==> src/rtl/pf_req_queue.sv <==
// rtl/pf_req_queue.sv - prefetch request queue between the data prefetch predictor and the L2 cache
module pf_req_queue #(
    parameter int ADDR_WIDTH  = 32,
    parameter int DEPTH       = 4,
    parameter int HIST        = 4,
    parameter int LINE_OFFSET = 6
) (
    input  logic                  clk,
    input  logic                  rst,
    input  logic                  flush,
    input  logic                  in_req,
    input  logic [ADDR_WIDTH-1:0] in_addr,
    input  logic [ADDR_WIDTH-1:0] in_pc,
    input  logic [5:0]            in_pdch,
    input  logic                  dmd_valid,
    input  logic [ADDR_WIDTH-1:0] dmd_addr,
    output logic                  pf_valid,
    input  logic                  pf_ready,
    output logic [ADDR_WIDTH-1:0] pf_addr,
    output logic [ADDR_WIDTH-1:0] pf_pc,
    output logic [5:0]            pf_pdch,
    output logic                  q_full,
    output logic                  q_empty,
    output logic [15:0]           drop_cnt
);

    localparam int PW = (DEPTH > 1) ? $clog2(DEPTH) : 1;
    localparam int CW = $clog2(DEPTH) + 1;
    localparam int HW = (HIST > 1) ? $clog2(HIST) : 1;

    localparam logic [CW-1:0] DEPTH_C = CW'(DEPTH);
    localparam logic [ADDR_WIDTH-1:0] LINE_MASK =
        ~((ADDR_WIDTH'(1) << LINE_OFFSET) - ADDR_WIDTH'(1));

    // Queue storage: the valid bit doubles as the cancel flag for demand-covered lines
    logic [DEPTH-1:0]      e_valid;
    logic [ADDR_WIDTH-1:0] e_line [DEPTH];
    logic [ADDR_WIDTH-1:0] e_pc   [DEPTH];
    logic [5:0]            e_pdch [DEPTH];

    logic [PW-1:0] head;
    logic [PW-1:0] tail;
    logic [CW-1:0] count;

    // Recently issued lines, overwritten oldest-first
    logic [HIST-1:0]       h_valid;
    logic [ADDR_WIDTH-1:0] h_line [HIST];
    logic [HW-1:0]         h_ptr;

    logic [ADDR_WIDTH-1:0] in_line;
    logic [ADDR_WIDTH-1:0] dmd_line;
    logic                  head_valid;
    logic                  pop;
    logic                  retire;
    logic                  room;
    logic                  q_hit;
    logic                  h_hit;
    logic                  d_hit;
    logic                  dup;
    logic                  push;
    logic                  drop;
    logic [DEPTH-1:0]      cancel;
    logic [DEPTH-1:0]      e_valid_nxt;

    assign in_line    = in_addr & LINE_MASK;
    assign dmd_line   = dmd_addr & LINE_MASK;
    assign head_valid = e_valid[head];

    // Outputs are driven only from registered state, so in_* never reaches pf_* in the same cycle
    assign pf_valid = (count != '0) && head_valid;
    assign pf_addr  = e_line[head];
    assign pf_pc    = e_pc[head];
    assign pf_pdch  = e_pdch[head];
    assign q_full   = (count == DEPTH_C);
    assign q_empty  = (count == '0);

    assign pop    = pf_valid && pf_ready;
    assign retire = (count != '0) && !head_valid;
    assign room   = (count != DEPTH_C) || pop || retire;

    // Redundancy filter: queued, recently issued, or covered by the demand access this cycle
    always_comb begin
        q_hit = 1'b0;
        h_hit = 1'b0;
        for (int i = 0; i < DEPTH; i++) begin
            if (e_valid[i] && (e_line[i] == in_line)) begin
                q_hit = 1'b1;
            end
        end
        for (int j = 0; j < HIST; j++) begin
            if (h_valid[j] && (h_line[j] == in_line)) begin
                h_hit = 1'b1;
            end
        end
        d_hit = dmd_valid && (dmd_line == in_line);
        dup   = q_hit || h_hit || d_hit;
        push  = in_req && !dup && room && !flush;
        drop  = in_req && !dup && !room && !flush;
    end

    // Next valid vector: demand cancel of non-head entries, then pop clear, then push set
    always_comb begin
        cancel = '0;
        for (int i = 0; i < DEPTH; i++) begin
            if (dmd_valid && e_valid[i] && (e_line[i] == dmd_line) && (head != PW'(i))) begin
                cancel[i] = 1'b1;
            end
        end
        e_valid_nxt = e_valid & ~cancel;
        if (pop) begin
            e_valid_nxt[head] = 1'b0;
        end
        if (push) begin
            e_valid_nxt[tail] = 1'b1;
        end
    end

    // Queue pointers, occupancy, entry payloads and the drop counter
    always_ff @(posedge clk or posedge rst) begin
        if (rst) begin
            head     <= '0;
            tail     <= '0;
            count    <= '0;
            e_valid  <= '0;
            drop_cnt <= '0;
            for (int i = 0; i < DEPTH; i++) begin
                e_line[i] <= '0;
                e_pc[i]   <= '0;
                e_pdch[i] <= '0;
            end
        end else if (flush) begin
            head    <= '0;
            tail    <= '0;
            count   <= '0;
            e_valid <= '0;
        end else begin
            e_valid <= e_valid_nxt;
            if (push) begin
                e_line[tail] <= in_line;
                e_pc[tail]   <= in_pc;
                e_pdch[tail] <= in_pdch;
                tail         <= tail + PW'(1);
            end
            if (pop || retire) begin
                head <= head + PW'(1);
            end
            if (push && !(pop || retire)) begin
                count <= count + CW'(1);
            end else if (!push && (pop || retire)) begin
                count <= count - CW'(1);
            end
            if (drop && (drop_cnt != 16'hFFFF)) begin
                drop_cnt <= drop_cnt + 16'd1;
            end
        end
    end

    // Issued-line history, written on every completed handshake
    always_ff @(posedge clk or posedge rst) begin
        if (rst) begin
            h_valid <= '0;
            h_ptr   <= '0;
            for (int j = 0; j < HIST; j++) begin
                h_line[j] <= '0;
            end
        end else if (flush) begin
            h_valid <= '0;
            h_ptr   <= '0;
        end else if (pop) begin
            h_line[h_ptr]  <= e_line[head];
            h_valid[h_ptr] <= 1'b1;
            if (h_ptr == HW'(HIST - 1)) begin
                h_ptr <= '0;
            end else begin
                h_ptr <= h_ptr + HW'(1);
            end
        end
    end

endmodule

==> config.mk <==
export PLATFORM = asap7
export DESIGN_NAME = pf_req_queue
export DESIGN_NICKNAME = d
export VERILOG_FILES = /design/src/rtl/pf_req_queue.sv
export SDC_FILE = /design/constraint.sdc
export NUM_CORES = 1
export LEC_CHECK = 0
export ABC_CLOCK_PERIOD_IN_PS = 2800
export BUFFER_PORTS_ARGS = -buffer_cell BUFx2_ASAP7_75t_R
export CAP_MARGIN = 10
export CORE_MARGIN = 1
export CORE_UTILIZATION = 60
export CORNER = BC
export CTS_BUF_LIST = BUFx4_ASAP7_75t_R BUFx8_ASAP7_75t_R
export CTS_CLUSTER_DIAMETER = 20
export DETAILED_ROUTE_END_ITERATION = 12
export PLACE_DENSITY_LB_ADDON = 0.05
export RECOVER_POWER = 25
export REMOVE_ABC_BUFFERS = 1
export SYNTH_ARGS = -nofsm -noshare
export SYNTH_HDL_FRONTEND = slang
export SYNTH_SLANG_ARGS = --single-unit
==> constraint.sdc <==
# times in ps, capacitances in fF
create_clock -name clk -period 2800 [get_ports clk]
set_input_delay 700 -clock clk [delete_from_list [all_inputs] [get_ports clk]]
set_output_delay 700 -clock clk [all_outputs]
set_load 0.5 [all_outputs]
# Word-level counts from Yosys, hierarchy flattened
# Cells that the tools add are included.
# W data, S select, Z words.
[word_totals]
regBits = 441
latch_bits = 0
ramBits = 0
romBits = 0
output_inout_bits = 89
memories = 0
[op_classes]
n_addsub = 6
multipliers = 0
div = 0
n_lt_le_gt_ge = 11
eq_ne = 20
shift = 0
n_mux = 54
bitwise_logic = 10
n_reduce_logical = 58
[op_table]
columns = ["op", "n"]
rows = [
  ["$bwmux W128", 3],
  ["$eq A32 B32 Y1", 12],
  ["$mux W32", 6],
  ["$bmux W32 S2", 2],
  ["$demux W32 S2", 2],
  ["$logic_and A1 B1 Y1", 37],
  ["$eq A26 B26 Y1", 1],
  ["$bwmux W24", 1],
  ["$mux W4", 5],
  ["$mux W6", 3],
  ["$add A16 B1 Y16 const B", 1],
  ["$mux W1", 16],
  ["$ne A16 B16 Y1 const B", 1],
  ["$mux W2", 7],
  ["$bmux W6 S2", 1],
  ["$demux W6 S2", 1],
  ["$ge A3 B3 Y1 const B", 3],
  ["$lt A2 B3 Y1 const B", 3],
  ["$mux W3", 3],
  ["$not A2 Y3", 3],
  ["$and A4 B4 Y4", 2],
  ["$not A4 Y4", 2],
  ["$or A4 B4 Y4", 2],
  ["$reduce_bool A2 Y1", 4],
  ["18 further kinds", 38],
]

# Longest topological paths before layout
[logic_depth]
ltp_word = 17
mapped_depth = 14
ltp_nobuf = 9

# Least setup slack after synthesis
# Ideal clock, no wire load.
[synth_timing]
path_type = "input to register"
startpoint = "input in_addr[31]"
endpoint = "register e_line[40] (netlist name)"
arrival_time_ps = 957.0
path_slack_ps = 1828.3
path_stages = 13
n_path_buf = 4
cell_sequence = "BUFx3 XNOR2x1 OR4x1 OR5x1 OR5x1 OA33x2 NAND3x1 BUFx6f OR4x2 BUFx6f BUFx4f OR2x2 OA21x2"
[synth_via]
elab_chain_len = 13
elab_cells_between_ends = 33
[synth_rtl]
columns = ["item", "line", "text"]
rows = [
  ["start, declared", "12", "input logic [ADDR_WIDTH-1:0] in_addr,"],
  ["$eq A32 B32 Y1 (on tied branches)", "86, 91", ""],
  ["$logic_and A1 B1 Y1 (on tied branches)", "86, 91", ""],
  ["$mux W1 (on tied branches) (4 in series)", "86, 91", ""],
  ["$logic_or A1 B1 Y1", "96", "dup = q_hit || h_hit || d_hit;"],
  ["$logic_or A1 B1 Y1 (*)", "96", ""],
  ["$logic_not A1 Y1 (*)", "97", "push = in_req && !dup && room && !flush;"],
  ["$logic_and A1 B1 Y1 (*) (3 in series)", "97", ""],
  ["$reduce_and A2 Y1 (no line) (*)", "-", ""],
  ["end signal, assigned by index", "139", "e_line[tail] <= in_line;"],
  ["end, declared", "37", "logic [ADDR_WIDTH-1:0] e_line [DEPTH];"],
]
# Mark *: on every way between the ends. The rest lies on a longest branch, timed or not.
# A chain may end at the register's enable or synchronous reset.

# Final worst setup path
[layout_timing]
startpoint = "input in_addr[22]"
endpoint = "register e_line[114] (netlist name)"
# The elaborated chain is that of the path after synthesis.

==> impl_metrics.tcl <==
set metrics [dict create \
    status "finished with violations" \
    violations "capacitance limit, slew limit" \
    ant_nets 0 \
    syn_to_final_growth_pct 8.78 \
    finalWeightedCongestion 0.708 \
    cp_data_required_time_ps 2850 \
    grtUsageTotal_pct 15.0 \
    yosysWarningCount 1 \
    initial_core_util_pct 60.8 \
    start_kind "input pin" \
    io_buffers 178 \
    synth_common_cells "OA21x2, DFFASRHQNx1, NAND2x1, INVx1, BUFx2" \
    postSynthAreaPerCell_um2 0.144 \
    num-fill-cells 3070 \
    end_kind "register" \
    critPathMaxFanout 109 \
    viasPerCell 8.14 \
    wirelength_mm 8.88 \
    worst_pin_slew_ps 478 \
    wl_per_cell_um 2.90 \
    grt_pass1_wl_mm 13.0 \
    synth_ff_type "DFFASRHQNx1" \
    cts_setup_buffers 0 \
    hold_ws_ps 38.5 \
    drv_cap 2 \
    synth_cell_type_count 41 \
    p_comb_share_pct 44.3 \
    yosysTopAreaCell "DFFASRHQNx1" \
    synthTopCellsByArea "DFFASRHQNx1, OA21x2, NAND2x1" \
    ios 197 \
    p_int_mw 0.647 \
    synthArstFlopShare_pct 100 \
    grt_remaining_overflow 0 \
    cts.repair.resized 0 \
    ir_drop_v 0.000806 \
    grt_max_degree 119 \
    hp-class "register to register" \
    setup_tns_ps 0 \
    ys_seq_area_share_pct 42.2 \
    drt_iter0_drc 676 \
    rsz0062_at_grt "false" \
    drv_slew 168 \
    clock_tree.root_cell "BUFx8" \
    relSlewSlack_pct -49.2 \
    worstReg2RegStart "head[1]$_DFFE_PP0P_" \
    ys_ff_latch 393 \
    finalSetupViolCount 0 \
    firstDrtPassIters 5 \
    layout-drive-gt1-share_pct 40.5 \
    seqPwrFrac_pct 36.1 \
    die_w_um 26.3 \
    drcViolationCount 0 \
    coreArea_um2 581 \
    fin_crit_sh_pct 41.3 \
    pre_cts_ws_ps 1651 \
    die_y_um 26.3 \
    cp_data_arrival_time_ps 1207 \
    max_freq_ghz 0.864 \
    power_switching_mw 0.326 \
    htree_levels 2 \
    cts_sinks 393 \
    std_cell_rows 89 \
    yosysTopAreaCellShare_pct 42.2 \
    clk_latency_ps 68 \
    synth_most_common_cell "OA21x2" \
    cts_hold_buf 0 \
    syn_inst 2446 \
    startpoint "in_addr[22]" \
    p_leak_nw 218 \
    fin_ws_ps 1643 \
    fin_skew_ps 5.51 \
    cts_buffers 47 \
    p_clk_share_pct 19.6 \
    post-route-min-period_ps 1157 \
    powerDensity_nw_per_um2 2530 \
    hold_violations 0 \
    swShare_pct 33.5 \
    place_hpwl_mm 5.88 \
    min-delay-start "h_valid[0]$_DFFE_PP0P_" \
    cts_tree "done" \
    first_global_vias 22200 \
    vias 25000 \
    dieArea_um2 690 \
    clk_pin_slew_ps 11 \
    fin_nets 2964 \
    utilization_pct 66.1 \
    syn_area_um2 353 \
    crit_type "input pin to register" \
    total_power_mw 0.974 \
    antenna-diode-count 0 \
    clockBufferDepth 3 \
]
[sequential cells by signal (all words and copies together), names as in the netlist]
register / count
e_pc: 128
e_line: 104
h_line: 104
e_pdch: 24
drop_cnt: 16
e_valid: 4
h_valid: 4
count: 3
h_ptr: 2
head: 2
tail: 2
[power groups by stage]
| stage | clock network [mW] | registers, mW | logic [mW] |
|---|---|---|---|
| finish | 0.191 | 0.352 | 0.431 |
| global route | 0.198 | 0.354 | 0.446 |
| CTS | 0.191 | 0.350 | 0.427 |
| detailed placement | 0 | 0.354 | 0.425 |
| global placement | 0 | 0.353 | 0.422 |
| floorplan | 0 | 0.364 | 0.349 |
[path summary, 6_finish.rpt]
path	endpoint	slack [ps]	cells after the start
max	e_line[114]$_DFFE_PP0P_	1643	10
min	h_valid[0]$_DFFE_PP0P_	38	1
max reg2reg	e_line[116]$_DFFE_PP0P_	2235	9
min reg2reg	h_valid[0]$_DFFE_PP0P_	38	1
max in group asynchronous	e_line[126]$_DFFE_PP0P_	1805	3
min in group asynchronous	e_pc[22]$_DFFE_PP0P_	710	2
[critical path, cell delays in order]
cell and delay (ps):
BUFx2 35, XNOR2x2 36, OR4x1 26, OR5x1 33, OR4x1 27, OR5x1 34
NAND3x1 41, OR4x2 50, BUFx6f 42, OA21x2 42
[cells by family after synthesis]
family | share of synthesized area, %
AOI/OAI and AO/OA | 21.0
xor gates and xnor gates | 10.7
buffers and inverters | 8.03
DFF | 42.2
other | 0.0248
and+or+nand+nor | 18.0
[stage by stage]
step,std cells,cell area [um^2]
6_report,3066,384
5_1_grt,3066,384
4_1_cts,3064,384
3_5_place_dp,2983,371
3_3_place_gp,2982,371
2_1_floorplan,2609,351
[cell type report]
class,instances,area (um^2),share of cell area (%)
clock buffers,77,12.5,3.26
clock inverters,4,0.277,0.0721
inverters,197,8.66,2.25
multi-input cells,1620,176,45.7
flip-flops and latches,393,149,38.8
well taps,178,5.19,1.35
tie cells,399,17.5,4.54
repair buffers,198,15.4,4.00
[placed cells by master, fill, tap and decap left out, types with 3 or more instances in the layout]
cell type	netlist	layout
AND2x2	13	13
AND3x1	11	10
AND4x1	21	21
AND5x1	11	11
AO21x1	78	78
AO221x1	14	14
AO222x2	6	6
AO22x1	39	39
AOI21x1	6	6
BUFx2	175	183
BUFx3	37	9
BUFx4	0	13
BUFx6f	11	4
BUFx8	0	64
DFFASRHQNx1	393	393
INVx1	197	195
INVx3	0	4
NAND2x1	369	369
NAND3x1	4	4
NOR2x1	23	23
OA211x2	68	68
OA21x2	430	430
OAI21x1	9	9
OAI22x1	34	34
OR2x2	131	131
OR3x1	31	31
OR4x1	57	57
OR4x2	3	3
OR5x1	18	18
TIEHIx1	1	393
TIELOx1	1	6
XNOR2x1	6	6
XNOR2x2	109	109
XOR2x2	121	121
[per-layer routing]
metal | track usage, % | up-vias | wire (um) | part of all wire, %
M1 | - | 8527 | - | -
M2 | 34.9 | 14000 | 2900 | 33
M3 | 30.7 | 2126 | 4370 | 49
M4 | 4.20 | 302 | 1270 | 14
M5 | 3.96 | 10 | 333 | 3.8
M6 | 0.00898 | 2 | 6 | 0.068
M7 | 0.113 | - | 7 | 0.079
Note: power is estimated with default switching activity, not from simulation.
